`config.mk`:
```
export PLATFORM = asap7
export DESIGN_NAME = lt100_lsu
export DESIGN_NICKNAME = d
export VERILOG_FILES = /design/src/rtl/lt100_lsu_pkg.sv /design/src/rtl/lt100_lsu_lane.sv /design/src/rtl/lt100_lsu.sv
export SDC_FILE = /design/constraint.sdc
export NUM_CORES = 1
export LEC_CHECK = 0
export BUFFER_PORTS_ARGS = -buffer_cell BUFx2_ASAP7_75t_R
export CELL_PAD_IN_SITES_DETAIL_PLACEMENT = 0
export CELL_PAD_IN_SITES_GLOBAL_PLACEMENT = 1
export CORE_UTILIZATION = 44
export CORNER = TC
export DETAILED_ROUTE_END_ITERATION = 8
export HOLD_SLACK_MARGIN = 5.0
export PLACE_DENSITY_LB_ADDON = 0.1
export SLEW_MARGIN = 15
export SYNTH_ARGS = -nofsm -noshare
export SYNTH_HDL_FRONTEND = slang
export SYNTH_SLANG_ARGS = --single-unit
```
`constraint.sdc`:
```
# times in ps, capacitances in fF
create_clock -name clk -period 620 [get_ports clk]
set_input_delay 93 -clock clk [delete_from_list [all_inputs] [get_ports clk]]
set_output_delay 93 -clock clk [all_outputs]
set_load 2 [all_outputs]
```
`src/rtl/lt100_lsu_pkg.sv`:
```
// Shared encodings for the Little Timmy 100 load/store unit and bus fabric.
package lt100_pkg;

    localparam logic [1:0] SZ_BYTE = 2'd0;
    localparam logic [1:0] SZ_HALF = 2'd1;
    localparam logic [1:0] SZ_WORD = 2'd2;

    localparam logic [1:0] ERR_NONE    = 2'd0;
    localparam logic [1:0] ERR_ALIGN   = 2'd1;
    localparam logic [1:0] ERR_BUS     = 2'd2;
    localparam logic [1:0] ERR_TIMEOUT = 2'd3;

    typedef enum logic [1:0] {
        S_IDLE    = 2'd0,
        S_REQ     = 2'd1,
        S_RELEASE = 2'd2,
        S_ERR     = 2'd3
    } lsu_state_e;

    // Top address nibble of each fabric region.
    localparam logic [3:0] BASE_ROM  = 4'h0;
    localparam logic [3:0] BASE_RAM  = 4'h1;
    localparam logic [3:0] BASE_GPIO = 4'h2;
    localparam logic [3:0] BASE_UART = 4'h3;

    function automatic logic misaligned(input logic [1:0] size, input logic [1:0] off);
        return (size == 2'd3) ||
               ((size == SZ_HALF) && off[0]) ||
               ((size == SZ_WORD) && (off != 2'b00));
    endfunction

endpackage

```
`src/rtl/lt100_lsu_lane.sv`:
```
// Byte-lane steering: byte enables, store data replication, load extract/extend.
module lt100_lsu_lane
    import lt100_pkg::*;
(
    input  logic [1:0]  size_i,
    input  logic [1:0]  off_i,
    input  logic        signed_i,
    input  logic [31:0] wdata_i,
    input  logic [31:0] rdata_i,
    output logic [3:0]  be_o,
    output logic [31:0] wdata_o,
    output logic [31:0] rdata_o
);

    logic [31:0] shifted;

    always_comb begin
        shifted = rdata_i >> {off_i, 3'b000};
        be_o    = 4'b1111;
        wdata_o = wdata_i;
        rdata_o = shifted;
        case (size_i)
            SZ_BYTE: begin
                be_o    = 4'b0001 << off_i;
                wdata_o = {4{wdata_i[7:0]}};
                rdata_o = {{24{signed_i & shifted[7]}}, shifted[7:0]};
            end
            SZ_HALF: begin
                be_o    = 4'b0011 << off_i;
                wdata_o = {2{wdata_i[15:0]}};
                rdata_o = {{16{signed_i & shifted[15]}}, shifted[15:0]};
            end
            default: ;
        endcase
    end

endmodule

```
`src/rtl/lt100_lsu.sv`:
```
// Little Timmy 100 load/store unit: request FSM and bus handshake.
// Optional REQ watchdog enabled by defining LT100_LSU_TIMEOUT_EN.
module lt100_lsu
    import lt100_pkg::*;
#(
    parameter int ADDR_WIDTH     = 32,
    parameter int DATA_WIDTH     = 32,
    parameter int TIMEOUT_CYCLES = 1024
) (
    input  logic                    clk,
    input  logic                    rst_n,
    input  logic                    req_valid,
    output logic                    req_ready,
    input  logic                    req_wr,
    input  logic [1:0]              req_size,
    input  logic                    req_signed,
    input  logic [ADDR_WIDTH-1:0]   req_addr,
    input  logic [DATA_WIDTH-1:0]   req_wdata,
    output logic                    resp_valid,
    output logic [DATA_WIDTH-1:0]   resp_rdata,
    output logic                    resp_err,
    output logic [1:0]              resp_err_code,
    output logic                    bus_enable,
    output logic                    bus_wr_en,
    output logic [ADDR_WIDTH-1:0]   bus_addr,
    output logic [DATA_WIDTH-1:0]   bus_wdata,
    output logic [DATA_WIDTH/8-1:0] bus_be,
    input  logic                    bus_ready,
    input  logic [DATA_WIDTH-1:0]   bus_rdata,
    input  logic                    bus_err
);

    if (DATA_WIDTH != 32) begin : g_bad_width
        $error("lt100_lsu supports DATA_WIDTH=32 only");
    end
    if (TIMEOUT_CYCLES < 1) begin : g_bad_timeout
        $error("lt100_lsu TIMEOUT_CYCLES must be at least 1");
    end

    lsu_state_e            state_q, state_d;
    logic                  wr_q, wr_d;
    logic [1:0]            size_q, size_d;
    logic                  signed_q, signed_d;
    logic [ADDR_WIDTH-1:0] addr_q, addr_d;
    logic [31:0]           wdata_q, wdata_d;
    logic                  rvalid_q, rvalid_d;
    logic [31:0]           rdata_q, rdata_d;
    logic                  rerr_q, rerr_d;
    logic [1:0]            rcode_q, rcode_d;

    logic [3:0]  lane_be;
    logic [31:0] lane_wdata;
    logic [31:0] lane_rdata;
    logic        in_req;

`ifdef LT100_LSU_TIMEOUT_EN
    localparam logic [31:0] TO_LAST = 32'(TIMEOUT_CYCLES - 1);
    logic [31:0] cnt_q, cnt_d;
`endif

    lt100_lsu_lane u_lane (
        .size_i   (size_q),
        .off_i    (addr_q[1:0]),
        .signed_i (signed_q),
        .wdata_i  (wdata_q),
        .rdata_i  (bus_rdata),
        .be_o     (lane_be),
        .wdata_o  (lane_wdata),
        .rdata_o  (lane_rdata)
    );

    always_ff @(posedge clk or negedge rst_n) begin
        if (!rst_n) begin
            state_q  <= S_IDLE;
            wr_q     <= 1'b0;
            size_q   <= '0;
            signed_q <= 1'b0;
            addr_q   <= '0;
            wdata_q  <= '0;
            rvalid_q <= 1'b0;
            rdata_q  <= '0;
            rerr_q   <= 1'b0;
            rcode_q  <= ERR_NONE;
`ifdef LT100_LSU_TIMEOUT_EN
            cnt_q    <= '0;
`endif
        end else begin
            state_q  <= state_d;
            wr_q     <= wr_d;
            size_q   <= size_d;
            signed_q <= signed_d;
            addr_q   <= addr_d;
            wdata_q  <= wdata_d;
            rvalid_q <= rvalid_d;
            rdata_q  <= rdata_d;
            rerr_q   <= rerr_d;
            rcode_q  <= rcode_d;
`ifdef LT100_LSU_TIMEOUT_EN
            cnt_q    <= cnt_d;
`endif
        end
    end

    // Responses are registered, so they appear in the cycle after the deciding edge.
    always_comb begin
        state_d  = state_q;
        wr_d     = wr_q;
        size_d   = size_q;
        signed_d = signed_q;
        addr_d   = addr_q;
        wdata_d  = wdata_q;
        rvalid_d = 1'b0;
        rdata_d  = rdata_q;
        rerr_d   = rerr_q;
        rcode_d  = rcode_q;
`ifdef LT100_LSU_TIMEOUT_EN
        cnt_d    = cnt_q;
`endif
        case (state_q)
            S_IDLE: begin
                if (req_valid) begin
                    wr_d     = req_wr;
                    size_d   = req_size;
                    signed_d = req_signed;
                    addr_d   = req_addr;
                    wdata_d  = req_wdata;
                    if (misaligned(req_size, req_addr[1:0])) begin
                        state_d  = S_ERR;
                        rvalid_d = 1'b1;
                        rdata_d  = '0;
                        rerr_d   = 1'b1;
                        rcode_d  = ERR_ALIGN;
                    end else begin
                        state_d = S_REQ;
`ifdef LT100_LSU_TIMEOUT_EN
                        cnt_d   = '0;
`endif
                    end
                end
            end
            S_REQ: begin
                if (bus_ready) begin
                    state_d  = S_RELEASE;
                    rvalid_d = 1'b1;
                    rdata_d  = wr_q ? '0 : lane_rdata;
                    rerr_d   = bus_err;
                    rcode_d  = bus_err ? ERR_BUS : ERR_NONE;
                end
`ifdef LT100_LSU_TIMEOUT_EN
                else if (cnt_q == TO_LAST) begin
                    state_d  = S_RELEASE;
                    rvalid_d = 1'b1;
                    rdata_d  = '0;
                    rerr_d   = 1'b1;
                    rcode_d  = ERR_TIMEOUT;
                end else begin
                    cnt_d = cnt_q + 32'd1;
                end
`endif
            end
            S_RELEASE: begin
                if (!bus_ready) state_d = S_IDLE;
            end
            S_ERR: begin
                state_d = S_IDLE;
            end
            default: state_d = S_IDLE;
        endcase
    end

    assign in_req        = (state_q == S_REQ);
    assign req_ready     = (state_q == S_IDLE) & rst_n;
    assign bus_enable    = in_req;
    assign bus_wr_en     = in_req & wr_q;
    assign bus_addr      = in_req ? {addr_q[ADDR_WIDTH-1:2], 2'b00} : '0;
    assign bus_wdata     = (in_req & wr_q) ? lane_wdata : '0;
    assign bus_be        = in_req ? lane_be : '0;
    assign resp_valid    = rvalid_q;
    assign resp_rdata    = rdata_q;
    assign resp_err      = rerr_q;
    assign resp_err_code = rcode_q;

endmodule
```
# Word level (Yosys, flattened, before mapping)

Cells that the tools add are included.

Output and inout port bits: 107
Input port bits: 105
Flip-flop bits (word level): 106
Logic and storage cells: 68

Bitwise gates (word level): 4
Shifts and indexed selects: 3
Reduce and logical (&&, ||, !) cells: 11
Mux-type cells: 29
Equality and inequality tests: 11

Operators by type and width:

| kind                | count |
|---|---|
| $mux 32             | 6 |
| $pmux 32 s2         | 3 |
| $shr 32x5->32       | 1 |
| $mux 2              | 8 |
| $eq 2x2->1 const B  | 4 |
| $ne 2x2->1 const B  | 4 |
| $pmux 2 s4          | 1 |
| $pmux 4 s2          | 1 |
| $eq 2x1->1 const B  | 3 |
| $mux 1              | 6 |
| $and 1x1->1         | 4 |
| $logic_not 2->1     | 2 |
| $mux 4              | 1 |
| $pmux 1 s2          | 2 |
| $pmux 2 s2          | 1 |
| $reduce_and 4->1    | 1 |
| $reduce_bool 2->1   | 2 |
| $shl 1x2->4 const A | 1 |
| $shl 2x2->4 const A | 1 |
| $reduce_and 3->1    | 1 |
| $logic_and 1x1->1   | 2 |
| $logic_or 1x1->1    | 2 |
| $reduce_and 2->1    | 1 |

# Longest topological paths before layout

Depth in word-level cells: 7
Depth in mapped cells: 7
Gate-level depth less buffers: 6

# Modules after synthesis

A second synthesis with hierarchy kept.

Cell total of the unflattened synthesis: 683
Area total of the unflattened synthesis: 90.629 µm²

By module, submodules not included:

| module         | area an instance (µm²) | times used | seq. area each (µm²) | cells each |
|---|---|---|---|---|
| lt100_lsu      | 71.078                 | 1          | 40.182               | 470 |
| lt100_lsu_lane | 19.552                 | 1          | 0.000                | 213 |

# Worst setup path before layout

No wires, ideal clock.

Path type: reg2out
Start point: reg state_q[1]
End point: out bus_wdata[15]
Stages on the path, launching flop included: 7
Setup slack: 284.5 ps
Arrival: 242.5 ps
Path through: DFFASRHQNx1 NAND2x2 OR2x2 BUFx3 INVx2 BUFx3 OA211x2

Longest elaborated chain between the ends: 3

Ends and longest elaborated chain:

| what                   | line             | text |
|---|---|---|
| start, declared        | lt100_lsu.sv:40  | `lsu_state_e state_q, state_d;` |
| start signal, assigned | lt100_lsu.sv:88  | `state_q <= state_d;` |
| $eq 2x1->1             | lt100_lsu.sv:171 | `assign in_req = (state_q == S_REQ);` |
| $and 1x1->1            | n/a              |  |
| named net bus_wr_en    | lt100_lsu.sv:24  | `output logic bus_wr_en,` |
| $mux 32                | lt100_lsu.sv:176 | `assign bus_wdata = (in_req & wr_q) ? lane_wdata : '0;` |
| end, declared          | lt100_lsu.sv:26  | `output logic [DATA_WIDTH-1:0] bus_wdata,` |

The timed path passes the listed nets, and every way through them passes these cells.

# Worst setup path after layout

Start point: reg wr_q
End point: out bus_wdata[13]

Longest elaborated chain between the ends: 2

Ends and longest elaborated chain:

| what                   | line             | text |
|---|---|---|
| start, declared        | lt100_lsu.sv:41  | `logic wr_q, wr_d;` |
| start signal, assigned | lt100_lsu.sv:89  | `wr_q <= wr_d;` |
| $and 1x1->1            | lt100_lsu.sv:176 |  |
| $mux 32                | lt100_lsu.sv:176 |  |

No other way between the ends.

==> impl_metrics.tcl <==
set metrics [dict create \
    clock_latency_ps 67 \
    n_antenna_cell 0 \
    crit_type "register to output pin" \
    ant_nets 0 \
    syn_inst 602 \
    rr_startpoint "size_q[0]$_DFFE_PN0P_" \
    final_common_cell "BUFx2" \
    fp-row-count 51 \
    cts_tree "built" \
    dp_hpwl_mm 1.57 \
    ff_latch_area_um2 40.2 \
    cts_resized 0 \
    clockBufferDepth 2 \
    cp-startpoint "wr_q$_DFFE_PN0P_" \
    ys_ff_latch 106 \
    final_core_utilization 0.562 \
    fp.dieH_um 15.9 \
    max_freq_ghz 2.06 \
    slew_viol_final 0 \
    area_growth_pct 26.2 \
    grt_remaining_overflow 0 \
    firstDrtPassIters 4 \
    dieArea_um2 252 \
    vdd_drop_max_mv 3.48 \
    total_power_uw 1110 \
    period_minus_slack_ps 484 \
    first_iter_violations 191 \
    status "finished clean" \
    layout_common_cells "BUFx2, NOR2x1, DFFASRHQNx1, TIEHIx1, AO21x1" \
    crit_required_ps 527 \
    htreeDepth 3 \
    holdBufCountCts 0 \
    drc 0 \
    yosysUniqueCellTypes 30 \
    setup_viol 0 \
    grt_pass1_vias 6328 \
    r2r_cells 5 \
    static-leakage-power_uw 0.0736 \
    fill_cells 1136 \
    avgViaCountPerCell 6.76 \
    totalWireLength_mm 2.13 \
    root_buffer "BUFx4" \
    cp_data_arrival_time_ps 391 \
    crit_chain "OR2x2 > INVx2 > OA211x2 > BUFx2" \
    yosys_warnings 1 \
    fin_cells 995 \
    cp-start-kind "register" \
    finalSetupTns_ps 0 \
    start_util 0.445 \
    portBuffers 209 \
    syn_avg_cell_area_um2 0.141 \
    multiInputGateArea_um2 38.2 \
    skew_ps 4.36 \
    slowest_delay_ps 120 \
    clock_sinks 106 \
    core-area_um2 190 \
    grt_pass1_wl_mm 3.23 \
    drv_cap 0 \
    place.gp.congestion 0.576 \
    critical-path-slowest-cell "DFFASRHQNx1" \
    power_density_mw_per_mm2 10400 \
    rsz0062_at_grt "false" \
    netlist_area_um2 84.8 \
    drive_gt1_frac 0.367 \
    ios 212 \
    hold_viol 0 \
    wl_per_cell_um 2.14 \
    min_period_over_period 0.781 \
    grt_usage 0.101 \
    worst_slew_pin_slew_ps 245 \
    dp_cells 977 \
    cts_setup_buffers 0 \
    grt_max_degree 138 \
    path_clk_slew_ps 32 \
    maxSlewHeadroom 0.234 \
    num_vias 6726 \
    numCtsBuffers 9 \
    fp.dieW_um 15.9 \
    seq_area_frac_synth 0.474 \
    layout.nets 993 \
    end_kind "output pin" \
    hp-class "input pin to asynchronous set/reset pin" \
    path_max_fanout 18 \
]
## worst max-delay path: cells and delay by family (launching register included)
kind | cells | cell delay (ps)
buf+inv | 2 | 66
flops | 1 | 120
simple gates | 1 | 79
compound gates | 1 | 54
## state kept, by name (all words and copies together), names as in the netlist
signal	count
wr_q	1
size_q	2
resp_err	1
resp_err_code	2
addr_q	32
wdata_q	32
resp_valid	1
resp_rdata	32
signed_q	1
state_q	2
## layout make-up
| type | count | share of cell area |
|---|---|---|
| clock inverter | 5 | 0.00627 |
| inverter | 56 | 0.0234 |
| timing repair buffer | 217 | 0.156 |
| clock buffer | 11 | 0.00995 |
| tie | 108 | 0.0442 |
| multi-input combinational | 390 | 0.357 |
| sequential | 106 | 0.376 |
| tap | 102 | 0.0278 |
## stage by stage
stage / area (um^2) / hold WS (ps) / worst slack, ps
after detailed placement: 104 / 57.7 / 217
after global routing: 107 / 34.2 / 119
final: 107 / 36.2 / 136
after floorplan: 89.4 / 55.0 / 284
after CTS: 106 / 37.3 / 136
after global placement: 104 / 57.5 / 221
## path summary, 6_finish.rpt
| kind | endpoint | slack, ps |
|---|---|---|
| min | addr_q[4]$_DFFE_PN0P_ | 36 |
| max reg2reg | resp_rdata[24]$_DFFE_PN0P_ | 256 |
| max in group asynchronous | wdata_q[30]$_DFFE_PN0P_ | 414 |
| min reg2reg | resp_rdata[15]$_DFFE_PN0P_ | 57 |
| min in group clk | addr_q[9]$_DFFE_PN0P_ | 40 |
| max | bus_wdata[13] | 136 |
## routing by layer
layer / wire [um] / track usage / vias up
M7: 0 / 0 / -
M6: 0 / 0 / 0
M5: 146 / 0.0439 / 0
M4: 246 / 0.0368 / 142
M3: 994 / 0.196 / 453
M2: 747 / 0.224 / 3645
M1: - / - / 2486
## kinds of logic (layout without fill, tap and decap cells)
kind of cell    count (synthesis)  after routing  share of synthesized area
other cells                     2            108                    0.00103
simple gates                  192            192                      0.200
buf+inv                       104            289                     0.0747
compound gates                198            198                      0.250
flops                         106            106                      0.474
## synth_stat cells
master	count	share of area
NAND2x2	2	0.0034
OA211x2	24	0.033
AO221x2	10	0.019
TIEHIx1	1	0.00052
AO21x1	103	0.11
OA21x2	7	0.0084
OR4x1	1	0.0012
OAI21x1	7	0.0096
OR2x2	10	0.010
OR5x1	1	0.0014
OR3x1	4	0.0041
INVx1	52	0.027
BUFx6f	3	0.0052
BUFx2	38	0.033
AO21x2	1	0.0012
AND4x2	1	0.0014
OA22x2	1	0.0017
DFFASRHQNx1	106	0.47
AO32x1	15	0.021
AND3x1	12	0.012
AND2x2	35	0.036
AOI21x1	13	0.018
INVx2	4	0.0028
TIELOx1	1	0.00052
OAI22x1	3	0.0052
AOI211x1	8	0.017
NOR2x1	106	0.11
AO221x1	6	0.010
BUFx3	7	0.0072
NAND2x1	20	0.021
## where the power goes
part           leakage [uW]  internal (uW)  total [uW]  switching (uW)
combinational        0.0544            278         596             318
clock               0.00176           34.1         105            71.0
sequential           0.0174            323         410            87.2
total                0.0736            635        1110             477
Note: power is estimated with default switching activity, not from simulation.
